**src/rtl/ppi_pkg.sv**
```systemverilog
//==============================================================================
// Module : ppi_pkg
// Brief  : Shared constants, FSM state type and read-mux helper for the PPI bus stage.
// Rev    : 1.0
//==============================================================================
`default_nettype none

package ppi_pkg;

    localparam logic [1:0] ADDR_PA   = 2'b00;
    localparam logic [1:0] ADDR_PB   = 2'b01;
    localparam logic [1:0] ADDR_PC   = 2'b10;
    localparam logic [1:0] ADDR_CTRL = 2'b11;

    localparam logic [7:0] RESET_CW_DEFAULT = 8'h9B;

    // Control-word bit positions; a set direction bit means "input", so the
    // matching output enable is its inverse.
    localparam int CW_MODE_SET = 7;
    localparam int CW_PA_DIR   = 4;
    localparam int CW_PCH_DIR  = 3;
    localparam int CW_PB_DIR   = 1;
    localparam int CW_PCL_DIR  = 0;

    // Bit-set/reset word: D[3:1] selects the port C bit, D[0] is its new value.
    localparam int BSR_SEL_MSB = 3;
    localparam int BSR_SEL_LSB = 1;
    localparam int BSR_VAL     = 0;

    typedef enum logic [1:0] {
        ST_IDLE   = 2'd0,
        ST_WR     = 2'd1,
        ST_COMMIT = 2'd2,
        ST_RD     = 2'd3
    } ppi_state_t;

    function automatic logic [7:0] read_mux(input logic [1:0] a,
                                            input logic [7:0] pa,
                                            input logic [7:0] pb,
                                            input logic [7:0] pc);
        case (a)
            ADDR_PA: return pa;
            ADDR_PB: return pb;
            ADDR_PC: return pc;
            default: return 8'hFF;
        endcase
    endfunction

endpackage

`default_nettype wire

```
**src/rtl/ppi_bus_ctrl_if.sv**
```systemverilog
//==============================================================================
// Module : ppi_bus_ctrl_if
// Brief  : 8080-style CPU bus bundle (strobes, address, data) for the PPI.
// Rev    : 1.0
//==============================================================================
`default_nettype none

interface ppi_bus_ctrl_if;
    logic       nCs;
    logic       nRd;
    logic       nWr;
    logic [1:0] A;
    logic [7:0] D_in;
    logic [7:0] D_out;
    logic       D_oe;

    modport master (
        output nCs, nRd, nWr, A, D_in,
        input  D_out, D_oe
    );

    modport slave (
        input  nCs, nRd, nWr, A, D_in,
        output D_out, D_oe
    );
endinterface

`default_nettype wire

```
**src/rtl/ppi_bus_ctrl_sync.sv**
```systemverilog
//==============================================================================
// Module : ppi_sync
// Brief  : Multi-flop synchronizer for an active-low strobe; resets to the idle level 1.
// Rev    : 1.0
//==============================================================================
`default_nettype none

module ppi_sync #(
    parameter int STAGES = 2
) (
    input  logic clk,
    input  logic rst_n,
    input  logic srst_i,
    input  logic d_i,
    output logic q_o
);

    logic [STAGES-1:0] sync_q;

    always_ff @(posedge clk or negedge rst_n) begin
        if (!rst_n) begin
            sync_q <= '1;
        end else if (srst_i) begin
            sync_q <= '1;
        end else begin
            sync_q <= {sync_q[STAGES-2:0], d_i};
        end
    end

    assign q_o = sync_q[STAGES-1];

endmodule

`default_nettype wire

```
**src/rtl/ppi_bus_ctrl.sv**
```systemverilog
//==============================================================================
// Module : ppi_bus_ctrl
// Brief  : 8255A bus-interface/control stage: strobe sync, control word, port latches, readback.
// Rev    : 1.0
//==============================================================================
`default_nettype none

module ppi_bus_ctrl
    import ppi_pkg::*;
#(
    parameter int         SYNC_STAGES = 2,
    parameter logic [7:0] RESET_CW    = RESET_CW_DEFAULT
) (
    input  logic                Clk,
    input  logic                nReset,
    input  logic                Reset,
    ppi_bus_ctrl_if.slave       bus,
    input  logic [7:0]          pa_in,
    input  logic [7:0]          pb_in,
    input  logic [7:0]          pc_in,
    output logic [7:0]          controlword,
    output logic [7:0]          pa_out,
    output logic [7:0]          pb_out,
    output logic [7:0]          pc_out,
    output logic                pa_oe,
    output logic                pb_oe,
    output logic                pc_oe_hi,
    output logic                pc_oe_lo,
    output logic                wr_stb,
    output logic [1:0]          wr_addr
);

    logic ncs_s, nrd_s, nwr_s;
    logic cs_act, rd_act, wr_act;

    ppi_sync #(.STAGES(SYNC_STAGES)) u_sync_cs (
        .clk(Clk), .rst_n(nReset), .srst_i(Reset), .d_i(bus.nCs), .q_o(ncs_s)
    );
    ppi_sync #(.STAGES(SYNC_STAGES)) u_sync_rd (
        .clk(Clk), .rst_n(nReset), .srst_i(Reset), .d_i(bus.nRd), .q_o(nrd_s)
    );
    ppi_sync #(.STAGES(SYNC_STAGES)) u_sync_wr (
        .clk(Clk), .rst_n(nReset), .srst_i(Reset), .d_i(bus.nWr), .q_o(nwr_s)
    );

    assign cs_act = ~ncs_s;
    assign rd_act = ~nrd_s;
    assign wr_act = ~nwr_s;

    ppi_state_t state_q;
    logic [7:0] cw_q, pa_q, pb_q, pc_q;
    logic [7:0] dout_q;
    logic       doe_q;
    logic       wr_stb_q;
    logic [1:0] wr_addr_q;
    logic [1:0] cap_addr_q;
    logic [7:0] cap_data_q;

    logic [7:0] cw_d, pa_d, pb_d, pc_d;

    // Latch contents as they would be after applying the captured write.
    always_comb begin
        cw_d = cw_q;
        pa_d = pa_q;
        pb_d = pb_q;
        pc_d = pc_q;
        case (cap_addr_q)
            ADDR_PA: pa_d = cap_data_q;
            ADDR_PB: pb_d = cap_data_q;
            ADDR_PC: pc_d = cap_data_q;
            ADDR_CTRL: begin
                if (cap_data_q[CW_MODE_SET]) begin
                    cw_d = cap_data_q;
                    pa_d = 8'h00;
                    pb_d = 8'h00;
                    pc_d = 8'h00;
                end else begin
                    pc_d[cap_data_q[BSR_SEL_MSB:BSR_SEL_LSB]] = cap_data_q[BSR_VAL];
                end
            end
            default: ;
        endcase
    end

    always_ff @(posedge Clk or negedge nReset) begin
        if (!nReset) begin
            state_q    <= ST_IDLE;
            cw_q       <= RESET_CW;
            pa_q       <= 8'h00;
            pb_q       <= 8'h00;
            pc_q       <= 8'h00;
            dout_q     <= 8'h00;
            doe_q      <= 1'b0;
            wr_stb_q   <= 1'b0;
            wr_addr_q  <= 2'b00;
            cap_addr_q <= 2'b00;
            cap_data_q <= 8'h00;
        end else if (Reset) begin
            state_q    <= ST_IDLE;
            cw_q       <= RESET_CW;
            pa_q       <= 8'h00;
            pb_q       <= 8'h00;
            pc_q       <= 8'h00;
            dout_q     <= 8'h00;
            doe_q      <= 1'b0;
            wr_stb_q   <= 1'b0;
            wr_addr_q  <= 2'b00;
            cap_addr_q <= 2'b00;
            cap_data_q <= 8'h00;
        end else begin
            wr_stb_q <= 1'b0;
            case (state_q)
                ST_IDLE: begin
                    if (cs_act && wr_act && !rd_act) begin
                        state_q    <= ST_WR;
                        cap_addr_q <= bus.A;
                        cap_data_q <= bus.D_in;
                    end else if (cs_act && rd_act && !wr_act) begin
                        state_q <= ST_RD;
                        doe_q   <= 1'b1;
                        dout_q  <= read_mux(bus.A, pa_in, pb_in, pc_in);
                    end
                end
                ST_WR: begin
                    // Losing chip-select wins over a simultaneous write release.
                    if (!cs_act) begin
                        state_q <= ST_IDLE;
                    end else if (!wr_act) begin
                        state_q   <= ST_COMMIT;
                        cw_q      <= cw_d;
                        pa_q      <= pa_d;
                        pb_q      <= pb_d;
                        pc_q      <= pc_d;
                        wr_stb_q  <= 1'b1;
                        wr_addr_q <= cap_addr_q;
                    end else begin
                        cap_addr_q <= bus.A;
                        cap_data_q <= bus.D_in;
                    end
                end
                ST_COMMIT: begin
                    if (cs_act && wr_act && !rd_act) begin
                        state_q    <= ST_WR;
                        cap_addr_q <= bus.A;
                        cap_data_q <= bus.D_in;
                    end else begin
                        state_q <= ST_IDLE;
                    end
                end
                ST_RD: begin
                    if (!rd_act || !cs_act) begin
                        state_q <= ST_IDLE;
                        doe_q   <= 1'b0;
                    end else begin
                        dout_q <= read_mux(bus.A, pa_in, pb_in, pc_in);
                    end
                end
                default: state_q <= ST_IDLE;
            endcase
        end
    end

    assign controlword = cw_q;
    assign pa_out      = pa_q;
    assign pb_out      = pb_q;
    assign pc_out      = pc_q;
    assign pa_oe       = ~cw_q[CW_PA_DIR];
    assign pb_oe       = ~cw_q[CW_PB_DIR];
    assign pc_oe_hi    = ~cw_q[CW_PCH_DIR];
    assign pc_oe_lo    = ~cw_q[CW_PCL_DIR];
    assign wr_stb      = wr_stb_q;
    assign wr_addr     = wr_addr_q;
    assign bus.D_out   = dout_q;
    assign bus.D_oe    = doe_q;

endmodule

`default_nettype wire

```
**src/flat_wrapper.sv**
```systemverilog
// flat-port wrapper written by rule: the top's interface ports become plain ports
module ppi_bus_ctrl_flat import ppi_pkg::*;
#(
    parameter int         SYNC_STAGES = 2,
    parameter logic [7:0] RESET_CW    = RESET_CW_DEFAULT
)
  (Clk, nReset, Reset, pa_in, pb_in, pc_in, controlword, pa_out, pb_out, pc_out, pa_oe, pb_oe, pc_oe_hi, pc_oe_lo, wr_stb, wr_addr, bus_nCs, bus_nRd, bus_nWr, bus_A, bus_D_in, bus_D_out, bus_D_oe);
  ppi_bus_ctrl_if bus_i ();
  input  logic Clk;
  input  logic nReset;
  input  logic Reset;
  input  logic [7:0] pa_in;
  input  logic [7:0] pb_in;
  input  logic [7:0] pc_in;
  output logic [7:0] controlword;
  output logic [7:0] pa_out;
  output logic [7:0] pb_out;
  output logic [7:0] pc_out;
  output logic pa_oe;
  output logic pb_oe;
  output logic pc_oe_hi;
  output logic pc_oe_lo;
  output logic wr_stb;
  output logic [1:0] wr_addr;
  input wire logic [$bits(bus_i.nCs)-1:0] bus_nCs;
  input wire logic [$bits(bus_i.nRd)-1:0] bus_nRd;
  input wire logic [$bits(bus_i.nWr)-1:0] bus_nWr;
  input wire logic [$bits(bus_i.A)-1:0] bus_A;
  input wire logic [$bits(bus_i.D_in)-1:0] bus_D_in;
  output wire logic [$bits(bus_i.D_out)-1:0] bus_D_out;
  output wire logic [$bits(bus_i.D_oe)-1:0] bus_D_oe;
  assign bus_i.nCs = bus_nCs;
  assign bus_i.nRd = bus_nRd;
  assign bus_i.nWr = bus_nWr;
  assign bus_i.A = bus_A;
  assign bus_i.D_in = bus_D_in;
  assign bus_D_out = bus_i.D_out;
  assign bus_D_oe = bus_i.D_oe;
  ppi_bus_ctrl #(.SYNC_STAGES(SYNC_STAGES), .RESET_CW(RESET_CW)) u_core (.Clk(Clk), .nReset(nReset), .Reset(Reset), .bus(bus_i), .pa_in(pa_in), .pb_in(pb_in), .pc_in(pc_in), .controlword(controlword), .pa_out(pa_out), .pb_out(pb_out), .pc_out(pc_out), .pa_oe(pa_oe), .pb_oe(pb_oe), .pc_oe_hi(pc_oe_hi), .pc_oe_lo(pc_oe_lo), .wr_stb(wr_stb), .wr_addr(wr_addr));
endmodule
```
**config.mk**
```make
export PLATFORM = ihp-sg13g2
export DESIGN_NAME = ppi_bus_ctrl_flat
export DESIGN_NICKNAME = d
export VERILOG_FILES = /design/src/rtl/ppi_pkg.sv /design/src/rtl/ppi_bus_ctrl_if.sv /design/src/rtl/ppi_bus_ctrl_sync.sv /design/src/rtl/ppi_bus_ctrl.sv /design/src/flat_wrapper.sv
export SDC_FILE = /design/constraint.sdc
export NUM_CORES = 1
export LEC_CHECK = 0
export BUFFER_PORTS_ARGS = -buffer_cell sg13g2_buf_4
export CAP_MARGIN = 20
export CORE_MARGIN = 25
export CORE_UTILIZATION = 48
export CTS_CLUSTER_SIZE = 8
export DETAILED_ROUTE_END_ITERATION = 7
export GPL_TIMING_DRIVEN = 1
export MAX_ROUTING_LAYER = Metal4
export PLACE_DENSITY = 0.76
export SLEW_MARGIN = 10
export SYNTH_ARGS = -nofsm -noshare
export SYNTH_HDL_FRONTEND = slang
export SYNTH_SLANG_ARGS = --single-unit
```
**constraint.sdc**
```tcl
create_clock -name Clk -period 1.4 [get_ports Clk]
set_clock_uncertainty 0.15 [all_clocks]
set_input_delay 0.14 -clock Clk [delete_from_list [all_inputs] [get_ports Clk]]
set_output_delay 0.14 -clock Clk [all_outputs]
set_load 0.05 [all_outputs]
```
==> After elaboration in Yosys (flattened, before gate mapping) <==
Index checks and enable logic that the tools add are counted.
{ "totals": {"latch_bits": 0, "inputBits": 40, "mem_bits_ro": 0, "elab_cells": 136, "mem_count": 0, "ff_bits": 62, "ram_bits": 0, "output_inout_bits": 48} }
{ "classes": {"n_bitwise": 7, "n_mul": 0, "div_mod_pow": 0, "eq_ne": 19, "muxes": 66, "addsub": 0, "n_shift": 0, "order_cmp": 2, "reduce_logical": 28} }
{ "ops": {"columns": ["cell", "count"], "rows": [
  ["2-to-1 mux 8 bit", 28],
  ["case mux 8 bit (2 select lines)", 5],
  ["2-to-1 mux 2 bit", 17],
  ["case mux 8 bit (3 select lines)", 1],
  ["AND reduction 4 bit", 4],
  ["AND reduction 5 bit", 3],
  ["nonzero test 3 bit", 5],
  ["!= test 3 bit (second input constant)", 4],
  ["== test 2 bit (second input constant)", 5],
  ["2-to-1 mux 1 bit", 10],
  ["!= test 3 x 2 -> 1 bit (second input constant)", 3],
  ["bitwise mux 8 bit", 1],
  ["case mux 2 bit (4 select lines)", 1],
  ["nonzero test 2 bit", 4],
  ["NOT 1 bit", 7],
  ["== test 2 x 1 -> 1 bit (second input constant)", 3],
  ["logical NOT 2 bit", 3],
  ["AND reduction 3 bit", 2],
  ["logical AND 1 bit", 5],
  ["< comparator 3 x 4 -> 1 bit (second input constant)", 1],
  ["!= test 4 x 2 -> 1 bit (second input constant)", 1],
  ["!= test 4 bit (second input constant)", 1],
  ["case mux 2 bit (2 select lines)", 1],
  ["demux 1 bit (select 3 bit)", 1],
  ["6 further kinds", 6]
]} }

==> Longest topological paths before layout <==
Gate-level depths: netlist of run 1.
{ "logic_depth": {"word_depth": 11, "ltp_mapped": 6, "depth_no_buf": 4} }

==> By module <==
A second synthesis of run 1 with hierarchy kept.
{ "unflattened": {"hier_cells": 309, "hier_area_um2": 5608.2} }
{ "by_module_without_submodules": {"columns": ["module", "area_per_inst_um2", "n_inst", "seq_area_each_um2", "cells_per_inst"], "rows": [
  ["ppi_bus_ctrl", 5238.1, 1, 2694.4, 294],
  ["ppi_sync", 123.4, 3, 98.0, 5]
]} }

==> Least setup slack after synthesis of run 1 <==
Ideal clock, no wire load.
{ "synth_path": {"path_kind": "register -> register", "start": "register u_core.cap_addr_q[0]", "end": "register u_core.pb_q[0], in the netlist u_core.pb_out[0]", "n_path_buf": 2, "required_time_ns": 1.127, "setup_slack_ns": 0.258, "setup_time_ns": 0.123, "period_less_slack_ns": 1.142, "path_stages_with_launch": 7, "t_arrival_ns": 0.868, "cell_sequence": "dfrbpq_1 -> and2_1 -> buf_4 -> and2_2 -> or3_1 -> buf_4 -> mux2_1"} }
{ "synth_between": {"elab_chain_len": 6, "word_cells_on_any_way": 10, "classes_between": "eq/ne (3); mux (5); reduce/logical (2)"} }
{ "synth_rtl": {"columns": ["item", "line", "rtl"], "rows": [
  ["start: declaration", "ppi_bus_ctrl.sv:56", "logic [1:0] cap_addr_q;"],
  ["start signal: assignment", "ppi_bus_ctrl.sv:116", "cap_addr_q <= bus.A;"],
  ["start signal: assignment", "ppi_bus_ctrl.sv:137", "cap_addr_q <= bus.A;"],
  ["start signal: assignment", "ppi_bus_ctrl.sv:144", "cap_addr_q <= bus.A;"],
  ["== test 2 bit / == test 2 x 1 -> 1 bit (equally long branches)", "ppi_bus_ctrl.sv:67", "case (cap_addr_q)"],
  ["case mux 8 bit (2 select lines)", "ppi_bus_ctrl.sv:67", null],
  ["2-to-1 mux 8 bit", "ppi_bus_ctrl.sv:128", "end else if (!wr_act) begin"],
  ["2-to-1 mux 8 bit", "ppi_bus_ctrl.sv:126", "if (!cs_act) begin"],
  ["2-to-1 mux 8 bit", "ppi_bus_ctrl.sv:112", "case (state_q)"],
  ["2-to-1 mux 8 bit", "ppi_bus_ctrl.sv:98", "end else if (Reset) begin"],
  ["end signal: assignment", "ppi_bus_ctrl.sv:132", "pb_q <= pb_d;"],
  ["end: declaration", "ppi_bus_ctrl.sv:51", "logic [7:0] cw_q, pa_q, pb_q, pc_q;"]
]} }
Parallel ways exist; a longest one is shown, timed or not. The select of a mux whose other input is x is not followed.
A chain may end at the register's enable or synchronous reset.

==> Final worst setup path of run 1 <==
{ "layout_path": {"start": "input Reset", "end": "register u_core.cap_data_q[2]"} }
{ "layout_between": {"elab_chain_len": 2, "word_cells_on_any_way": 6, "classes_between": "eq/ne (3); mux (1); reduce/logical (2)"} }
{ "layout_rtl": {"columns": ["item", "line", "rtl"], "rows": [
  ["start: declaration", "flat_wrapper.sv:11", "input logic Reset;"],
  ["!= test 3 bit (no source line) (tied with other cells)", null, null],
  ["AND reduction 4 bit (no source line)", null, null],
  ["end signal: assignment", "ppi_bus_ctrl.sv:117", "cap_data_q <= bus.D_in;"],
  ["end signal: assignment", "ppi_bus_ctrl.sv:138", "cap_data_q <= bus.D_in;"],
  ["end signal: assignment", "ppi_bus_ctrl.sv:145", "cap_data_q <= bus.D_in;"],
  ["end: declaration", "ppi_bus_ctrl.sv:57", "logic [7:0] cap_data_q;"]
]} }
Parallel ways exist; a longest one is shown, timed or not.

==> out/metrics.csv, run 1 <==
stage,metric,value,unit
outcome,status,"complete, but fails checks",
outcome,violations,max-fanout violations,
place,gp_congestion,0.625,
setup_path,cp-end-kind,flop,
power,peakVddDrop,10.2,mV
route,drtAntennaViolNets,0,
clock_tree,numCtsBuffers,17,
setup_path,critPathBufInv,3,
floorplan,num_rows,27,
floorplan,num_io_pins,88,
setup_path,start_kind,primary input,
cells_and_area,antenna_cells,0,
setup_path,critical_path.top_delay_family,buffers and inverters,
yosys,synth_cells,287,
setup_path,cp.arrival,1.39,ns
route,drt_iter0_markers,116,
timing,worst_slew_pin_slew,0.264,ns
clock_tree,clk_pin_slew,0.03,ns
timing,fanout_violations,1,
yosys,synth_xor_area_share,0,%
global_route,grt_pass1_vias,2643,
clock_tree,cts_sinks,61,
setup_path,crit_path_top_delay_cell,dlygate4sd3_1,
timing,slew_headroom,89.5,%
place,post-dp-hpwl,9330,µm
route,drc,0,
route,wirelength,12200,µm
timing,period_needed,1.33,ns
floorplan,nWellTaps,0,
yosys,synth_area,5430,µm²
floorplan,die-width,156,µm
route,vias,2500,
yosys,ys.warnings.count,1,
setup_path,path_class,primary input to flop,
floorplan,start_util,50.4,%
timing,rsz0062_at_grt,false,
yosys,synthMuxAreaShare,13.0,%
clock_tree,cts_root_buffer,buf_4,
power,p_leak,267,nW
cells_and_area,finalNetCount,471,
clock_tree,cts_buffer_depth,2,
floorplan,fp.coreArea,10800,µm²
yosys,synthFlopType,dfrbpq_1,
timing,fin_crit_sh,95.0,%
timing,setup_tns,0,ns
floorplan,die_area,24500,µm²
timing,slew_viol_final,0,
yosys,synth-simple-area-share,16.4,%
yosys,synthesis.nets,327,
cells_and_area,multiInputGateArea,2220,µm²
global_route,grt_pass1_wl,18500,µm
clock_tree,cts_tree,built,
cells_and_area,drive_gt1_share,26.6,%
yosys,syn_avg_cell_area,18.9,µm²
power,p_total,4.32,mW
clock_tree,cts_setup_buffers,0,
cells_and_area,seqCellArea,2990,µm²
setup_path,required,1.46,ns
floorplan,die_y,156,µm
yosys,synth_compound_area_share,11.4,%
place,port_buffers,86,
global_route,antenna_found_initial,0,
route,viasPerCell,5.79,
setup_path,critPathMaxFanout,8,
clock_tree,clkLatencyLatePin,0.33,ns
clock_tree,htree_levels,4,
global_route,track_usage,9.77,%
yosys,ys_seq_area_share,55.0,%
timing,hold_viol,0,
power,power.density,568,nW/µm²
run,maxCapViolCount,0,
setup_path,critPathMaxStageDelay,0.37,ns
cells_and_area,synthToLayoutAreaGrowth,40.1,%
yosys,synth.distinct_cells,28,
cells_and_area,nFillCells,483,
setup_path,crit_chain,"dlygate4sd3_1, buf_4, nor2b_1, and4_1, buf_1, and2_1, a21o_1",
yosys,synth_comb_area_leader,simple AND/OR/NAND/NOR gates,
route,wl_per_cell,28.3,µm
global_route,grt_max_degree,17,
global_route,grt-ovfl-total,0,
timing,fmax,752,MHz
timing,final-setup-viol-count,0,
route,firstDrtPassIters,4,
yosys,ys_ff_latch,61,
worst_hold_path,hp-class,primary input to flop,
[placed cells by master (no fill, tap or decap)]
cell type	n
buf_4	87
dfrbpq_1	61
mux2_1	39
dlygate4sd3_1	28
a21oi_1	22
buf_1	22
and2_1	20
nor2b_1	18
o21ai_1	17
buf_8	17
inv_1	14
nor2_1	13
nand3_1	13
nand2_1	13
a21o_1	12
or2_1	4
nand2b_1	4
nand3b_1	4
a221oi_1	4
buf_2	4
a21oi_2	3
nand4_1	3
nor2_2	2
or3_1	2
and2_2	1
inv_2	1
and4_1	1
a22oi_1	1
nor3_1	1
tiehi	1
[path summary, 6_finish.rpt]
| check | from | endpoint | slack, ns | depth (start not counted) |
|---|---|---|---|---|
| min in group asynchronous | nReset | u_core.controlword[5]$_DFFE_PN0P_ | 0.24 | 2 |
| min | pc_in[3] | u_core.bus.D_out[3]$_DFFE_PN0P_ | 0.009 | 4 |
| max reg2reg | u_core.state_q[0]$_DFFE_PN0P_ | u_core.pb_out[3]$_DFFE_PN0P_ | 0.09 | 4 |
| max in group asynchronous | nReset | u_core.pb_out[3]$_DFFE_PN0P_ | 0.42 | 4 |
| max | Reset | u_core.cap_data_q[2]$_DFFE_PN0P_ | 0.07 | 7 |
| min reg2reg | u_core.u_sync_rd.sync_q[0]$_DFF_PN1_ | u_core.u_sync_rd.sync_q[1]$_DFF_PN1_ | 0.10 | 1 |
[cell families after synthesis]
family | after synthesis
and+or+nand+nor | 99
DFF | 61
AOI/OAI and AO/OA | 59
muxes | 39
buffers and inverters | 28
other | 1
[synthesized netlist by cell type, drive strengths merged (3+ instances only)]
cell type | count | share of area (%)
inv | 12 | 1.2
nor2 | 15 | 2.1
nand3b | 4 | 0.93
mux2 | 39 | 13
nand3 | 13 | 2.2
a21oi | 25 | 4.5
and2 | 21 | 3.5
a21o | 12 | 2.8
nand4 | 3 | 0.60
o21ai | 17 | 2.8
buf | 16 | 2.9
dfrbpq | 61 | 55
or2 | 4 | 0.67
nor2b | 18 | 3.0
nand2b | 4 | 0.67
a221oi | 4 | 1.1
nand2 | 13 | 1.7
[metal layers]
metal   vias to the layer above  GRT usage [%]  wire length (µm)
Metal1                     1327              -                 -
Metal2                     1123           18.9              7010
Metal3                       50           10.2              4930
Metal4                        0          0.113               262
Metal5                        -              -                 0
[layout make-up]
type / count / share of cell area (%)
Clock buffer: 17 / 5.15
Tie cell: 1 / 0.0954
Multi-Input combinational cell: 197 / 29.1
Inverter: 12 / 0.882
Clock inverter: 3 / 0.215
Sequential cell: 61 / 39.3
Timing Repair Buffer: 141 / 25.3
[flip-flops by register name, summed over array words and instances (netlist names), 7 cells and up]
register,flops
u_core.pa_out,8
u_core.pc_out,8
u_core.cap_data_q,8
u_core.pb_out,8
u_core.bus.D_out,8
u_core.controlword,7
[metrics by stage]
step           util (%)  area [µm²]  cells  worst slack (ns)  hold WS (ns)
2_1_floorplan         -        5430    287             0.258        0.0429
3_3_place_gp       62.6        6740    384             0.160        0.0980
3_5_place_dp       62.6        6740    384             0.106         0.101
4_1_cts            70.6        7610    432            0.0954       0.00152
5_1_grt            70.6        7610    432            0.0117        0.0187
6_report           70.6        7610    432            0.0696       0.00851
[power by group]
part           switching [mW]  internal (mW)
clock                   0.481          0.865
combinational           0.271          0.247
sequential             0.0278           2.43
[worst reg2reg max path, stage by stage, from the launching register on]
cell	delay (ns)
dfrbpq_1	0.23
and2_1	0.12
a21oi_2	0.17
or3_1	0.30
mux2_1	0.22
[repair_timing]
action	in CTS	in global routing
endpoints found under the hold margin	31	0
gates resized for setup	0	1
setup endpoints to repair	0	1
hold buffers	28	0
Note: power is estimated with default switching activity, not from simulation.
==> inputs of run 2 (changes only) <==
RECOVER_POWER = 25   (was default)
==> run 2 against run 1 <==
Effect of this change: the flow still finishes with violations (max-fanout violations); final cell count stayed put; clock-buffer cell count unchanged; worst hold slack improved by 0.0013 ns; non-clock buffer count unchanged; critical path depth unchanged; sequential power is essentially flat; routed wire length shrank 0.19%; via count increased by 0.16%; die area unchanged; highest routed layer unchanged.
==> out/metrics.csv, run 2 (synthesis gave the netlist of run 1 again) <==
stage,metric,value,unit,change
worst_hold_path,hp-class,primary input to flop,,unchanged
clock_tree,cts_setup_buffers,0,,unchanged
setup_path,critPathMaxStageDelay,0.37,ns,about the same
clock_tree,numCtsBuffers,17,,unchanged
timing,fin_crit_sh,95.2,%,was 95.0%
route,wirelength,12200,µm,about the same
floorplan,fp.coreArea,10800,µm²,unchanged
cells_and_area,final_common_cell,buf_4,,unchanged
route,viasPerCell,5.80,,was 5.79
floorplan,die-width,156,µm,unchanged
clock_tree,cts_tree,built,,unchanged
timing,setup_tns,0,ns,unchanged
global_route,antenna_found_initial,0,,unchanged
timing,fanout_violations,1,,unchanged
timing,slew_viol_final,0,,unchanged
power,p_leak,267,nW,about the same
timing,slew_headroom,89.5,%,about the same
setup_path,path_class,primary input to flop,,unchanged
route,drt_iter0_markers,113,,was 116
cells_and_area,seqCellArea,2990,µm²,unchanged
cells_and_area,finalNetCount,471,,unchanged
clock_tree,htree_levels,4,,unchanged
floorplan,nWellTaps,0,,unchanged
place,gp_congestion,0.625,,unchanged
outcome,violations,max-fanout violations,,unchanged
cells_and_area,synthToLayoutAreaGrowth,39.6,%,was 40.1%
setup_path,cp-end-kind,flop,,unchanged
cells_and_area,multiInputGateArea,2220,µm²,unchanged
global_route,grt-ovfl-total,0,,unchanged
route,firstDrtPassIters,5,,was 4
cells_and_area,drive_gt1_share,25.9,%,was 26.6%
setup_path,required,1.46,ns,about the same
clock_tree,clk_pin_slew,0.03,ns,about the same
floorplan,die_y,156,µm,unchanged
setup_path,crit_chain,"dlygate4sd3_1, buf_4, nor2b_1, and4_1, buf_1, and2_1, a21o_1",,unchanged
route,vias,2504,,"was 2,500"
global_route,track_usage,9.77,%,unchanged
power,peakVddDrop,5.67,mV,was 10.2 mV
floorplan,die_area,24500,µm²,unchanged
route,drtAntennaViolNets,0,,unchanged
setup_path,critPathMaxFanout,8,,unchanged
floorplan,num_io_pins,88,,unchanged
outcome,status,"complete, but fails checks",,unchanged
place,post-dp-hpwl,9330,µm,unchanged
setup_path,crit_path_top_delay_cell,dlygate4sd3_1,,unchanged
timing,hold_viol,0,,unchanged
global_route,grt_max_degree,17,,unchanged
power,p_total,4.32,mW,about the same
cells_and_area,final_cell_mix,"buf_4 (86), dfrbpq_1 (61), mux2_1 (39)",,"was buf_4 (87), dfrbpq_1 (61), mux2_1 (39)"
route,drc,0,,unchanged
power,power.density,569,nW/µm²,was 568 nW/µm²
clock_tree,clkLatencyLatePin,0.33,ns,about the same
place,port_buffers,86,,unchanged
setup_path,cp.arrival,1.39,ns,about the same
setup_path,start_kind,primary input,,unchanged
clock_tree,cts_sinks,61,,unchanged
clock_tree,cts_root_buffer,buf_4,,unchanged
timing,fmax,750,MHz,was 752 MHz
clock_tree,cts_buffer_depth,2,,unchanged
global_route,grt_pass1_wl,18500,µm,unchanged
timing,rsz0062_at_grt,false,,unchanged
global_route,grt_pass1_vias,2643,,unchanged
timing,whs,0.00980,ns,was 0.00851 ns
cells_and_area,nFillCells,485,,was 483
run,maxCapViolCount,0,,unchanged
floorplan,start_util,50.4,%,unchanged
timing,period_needed,1.33,ns,about the same
cells_and_area,antenna_cells,0,,unchanged
timing,worst_slew_pin_slew,0.264,ns,about the same
timing,final-setup-viol-count,0,,unchanged
route,wl_per_cell,28.2,µm,was 28.3 µm
cells_and_area,fin_util,70.4,%,was 70.6%
floorplan,num_rows,27,,unchanged
[run 2: per-stage QoR]
step | cell area, µm² | cells | setup WS [ns]
after global placement | 6740 | 384 | 0.160
after detailed placement | 6740 | 384 | 0.106
after CTS | 7610 | 432 | 0.0954
final | 7590 | 432 | 0.0672
after floorplan | 5430 | 287 | 0.258
after global routing | 7590 | 432 | 0.0117
[run 2: what timing repair did]
action | in CTS | in global routing
endpoints found under the setup margin | 0 | 1
resized for setup | 0 | 1
hold buffers | 28 | 0
hold endpoints to repair | 31 | 0
[run 2: layout make-up]
| cell class | count | share of cell area [%] |
|---|---|---|
| flip-flops and latches | 61 | 39.4 |
| multi-input cells | 197 | 29.2 |
| repair buffers | 141 | 25.0 |
| clock buffers | 17 | 5.17 |
| inverters | 12 | 0.885 |
| clock inverters | 3 | 0.215 |
| tie cells | 1 | 0.0957 |
[run 2: metal layers]
metal	part of all wire, %	vias to the layer above	GRT usage [%]	routed length (µm)
Metal5	0	-	-	0
Metal3	40	53	10.2	4920
Metal2	57	1125	18.9	7000
Metal1	-	1326	-	-
Metal4	2.2	0	0.113	264
[run 2: report_power, final]
group	total (mW)	internal, mW	switching (mW)
clock network	1.35	0.865	0.481
registers	2.46	2.43	0.0278
logic	0.513	0.243	0.269
total	4.32	3.54	0.778
[run 2: path summary, 6_finish.rpt]
path	from	end	slack, ns	cells past startpoint
setup / recovery	Reset	u_core.cap_data_q[2]$_DFFE_PN0P_	0.07	7
hold / removal	pc_in[3]	u_core.bus.D_out[3]$_DFFE_PN0P_	0.01	4
setup reg to reg	u_core.state_q[0]$_DFFE_PN0P_	u_core.pb_out[3]$_DFFE_PN0P_	0.10	4
hold reg to reg	u_core.u_sync_rd.sync_q[0]$_DFF_PN1_	u_core.u_sync_rd.sync_q[1]$_DFF_PN1_	0.10	1
max in group asynchronous	nReset	u_core.pb_out[3]$_DFFE_PN0P_	0.27	4
min in group asynchronous	nReset	u_core.controlword[5]$_DFFE_PN0P_	0.32	2
[run 2: worst max-delay path, delay by kind of cell]
family | cells | cell delay (ns)
buffers and inverters | 3 | 0.67
AND/OR/NAND/NOR | 3 | 0.50
AO/OA/AOI/OAI | 1 | 0.07
==> inputs of run 3 (changes only) <==
CTS_CLUSTER_DIAMETER = 60   (was default)
SETUP_SLACK_MARGIN = 0.4   (was default)
==> run 3 against run 2 <==
Effect of this change: the flow still finishes with violations (max-fanout violations); worst hold slack worse by 0.0060 ns; cell area increased by 7.8%; critical path depth is the same; setup slack improved by 0.18 ns; total power up 4.1%; sequential share of layout area fell by 2.5 points; critical endpoint is now u_core.cap_data_q[0]$_DFFE_PN0P_.
==> out/metrics.csv, run 3 (synthesis gave the netlist of run 1 again) <==
stage,metric,value,unit,change
power,power.density,550,nW/µm²,was 569 nW/µm²
timing,hold_viol,0,,unchanged
clock_tree,clk_pin_slew,0.03,ns,about the same
place,post-dp-hpwl,8980,µm,was 9330 µm
global_route,grt_max_degree,17,,unchanged
timing,fmax,864,MHz,was 750 MHz
cells_and_area,synthToLayoutAreaGrowth,50.5,%,was 39.6%
place,placed_cells_incl_taps,385,,was 384
global_route,grt-ovfl-total,0,,unchanged
run,maxCapViolCount,0,,unchanged
cells_and_area,final_cells,484,,was 432
route,drtAntennaViolNets,0,,unchanged
floorplan,die_area,24500,µm²,unchanged
clock_tree,cts_tree,built,,unchanged
timing,rsz0062_at_grt,true,,was false
global_route,track_usage,10.0,%,was 9.77%
route,drt_iter0_markers,214,,was 113
clock_tree,hold_buffers,25,,was 28
floorplan,nWellTaps,0,,unchanged
clock_tree,htree_levels,4,,unchanged
cells_and_area,final_cell_mix,"buf_4 (79), buf_1 (66), dfrbpq_1 (47)",,"was buf_4 (86), dfrbpq_1 (61), mux2_1 (39)"
timing,final-setup-viol-count,0,,unchanged
route,vias,2733,,"was 2,504"
timing,worst_slew_pin_slew,0.225,ns,was 0.264 ns
clock_tree,cts_sinks,61,,unchanged
route,drc,0,,unchanged
global_route,antenna_found_initial,0,,unchanged
setup_path,cp.arrival,1.21,ns,was 1.39 ns
floorplan,die-width,156,µm,unchanged
route,wl_per_cell,26.7,µm,was 28.2 µm
global_route,grt_pass1_vias,2760,,"was 2,643"
timing,slew_viol_final,0,,unchanged
clock_tree,cts_buffer_depth,2,,unchanged
route,top_layer_used,Metal4,,unchanged
clock_tree,cts_root_buffer,buf_4,,unchanged
route,dr_wl_metal3,4850,µm,was 4920 µm
power,peakVddDrop,9.61,mV,was 5.67 mV
setup_path,path_class,flop to flop,,was primary input to flop
timing,slew_headroom,91.0,%,was 89.5%
setup_path,required,1.46,ns,about the same
timing,period_needed,1.16,ns,was 1.33 ns
cells_and_area,antenna_cells,0,,unchanged
timing,fanout_violations,1,,unchanged
setup_path,critPathMaxFanout,8,,unchanged
cells_and_area,finalNetCount,511,,was 471
route,dr_wl_metal4,656,µm,was 264 µm
outcome,status,"complete, but fails checks",,unchanged
floorplan,fp.coreArea,10800,µm²,unchanged
setup_path,start_kind,flop,,was primary input
outcome,violations,max-fanout violations,,unchanged
clock_tree,numCtsBuffers,17,,unchanged
route,firstDrtPassIters,4,,was 5
floorplan,start_util,50.4,%,unchanged
floorplan,num_rows,27,,unchanged
floorplan,die_y,156,µm,unchanged
route,wirelength,12900,µm,"was 12,200 µm"
global_route,grt_pass1_wl,19200,µm,"was 18,500 µm"
worst_hold_path,hp-class,primary input to flop,,unchanged
clock_tree,clkLatencyLatePin,0.32,ns,was 0.33 ns
power,p_leak,245,nW,was 267 nW
floorplan,num_io_pins,88,,unchanged
place,gp_congestion,0.620,,was 0.625
timing,setup_tns,0,ns,unchanged
timing,fin_crit_sh,82.7,%,was 95.2%
route,viasPerCell,5.65,,was 5.80
route,wl_metal2,7410,µm,was 7000 µm
setup_path,cp-end-kind,flop,,unchanged
cells_and_area,final_common_cell,buf_4,,unchanged
cells_and_area,drive_gt1_share,32.2,%,was 25.9%
place,port_buffers,86,,unchanged
run 3: changes by cell type in the layout (fill, tap and decap cells not counted), moves of 3 or more:
| cell | change |
|---|---|
| nand2_2 | +3 |
| buf_2 | +9 |
| buf_1 | +41 |
| dlygate4sd3_1 | -3 |
| dfrbpq_1 | -14 |
| dfrbpq_2 | +14 |
| buf_4 | -7 |
| nand2_1 | -3 |
| buf_8 | +12 |
run 3: worst max-delay path: stages (launching register included):
cell and delay (ns):
dfrbpq_2 0.20, buf_2 0.09, nand2_2 0.04, buf_1 0.09, nand4_1 0.13, and2_2 0.14, buf_8 0.08, a21o_1 0.12
run 3: what timing repair did:
action | 4_1_cts | 5_1_grt
endpoints found under the hold margin | 25 | 1
setup buffers | 35 | 7
resized for setup | 23 | 25
pin swaps | 23 | 13
endpoints found under the setup margin | 47 | 66
run 3: worst paths after layout:
check / startpoint / end / slack, ns / cells after the start
hold / removal: pc_in[4] / u_core.bus.D_out[4]$_DFFE_PN0P_ / 0.004 / 4
setup reg to reg: u_core.state_q[0]$_DFFE_PN0P_ / u_core.cap_data_q[0]$_DFFE_PN0P_ / 0.24 / 7
max in group asynchronous: nReset / u_core.u_sync_cs.sync_q[1]$_DFF_PN1_ / 0.26 / 4
hold reg to reg: u_core.u_sync_cs.sync_q[0]$_DFF_PN1_ / u_core.u_sync_cs.sync_q[1]$_DFF_PN1_ / 0.11 / 1
setup / recovery: u_core.state_q[0]$_DFFE_PN0P_ / u_core.cap_data_q[0]$_DFFE_PN0P_ / 0.24 / 7
min in group asynchronous: nReset / u_core.pa_out[6]$_DFFE_PN0P_ / 0.33 / 2
run 3: layout make-up:
class                      count  area, µm²
inverter                      12       70.8
multi-input combinational    197       2260
timing repair buffer         181       2320
clock buffer                  29        479
fill                         430       2600
tie                            1       7.26
sequential                    61       3010
clock inverter                 3       16.3
run 3: per-stage QoR:
step	hold WS [ns]	instance area, µm²	setup slack (ns)	power [mW]	util, %
2_1_floorplan	0.0429	5470	0.316	2.73	-
3_3_place_gp	0.0977	6760	0.156	2.94	62.7
3_5_place_dp	0.0986	6760	0.133	2.94	62.7
4_1_cts	-0.0137	8030	0.297	4.49	74.5
5_1_grt	0.00563	8180	0.195	4.63	75.9
6_report	0.00379	8180	0.243	4.50	75.9
run 3: power breakdown:
part | internal (mW) | switching (mW)
combinational | 0.278 | 0.279
clock | 0.961 | 0.513
sequential | 2.44 | 0.0263
run 3: per-layer routing:
| layer | track usage, % | vias to the layer above |
|---|---|---|
| Metal5 | - | - |
| Metal4 | 0 | 0 |
| Metal3 | 10.1 | 96 |
| Metal2 | 19.8 | 1215 |
| Metal1 | - | 1422 |
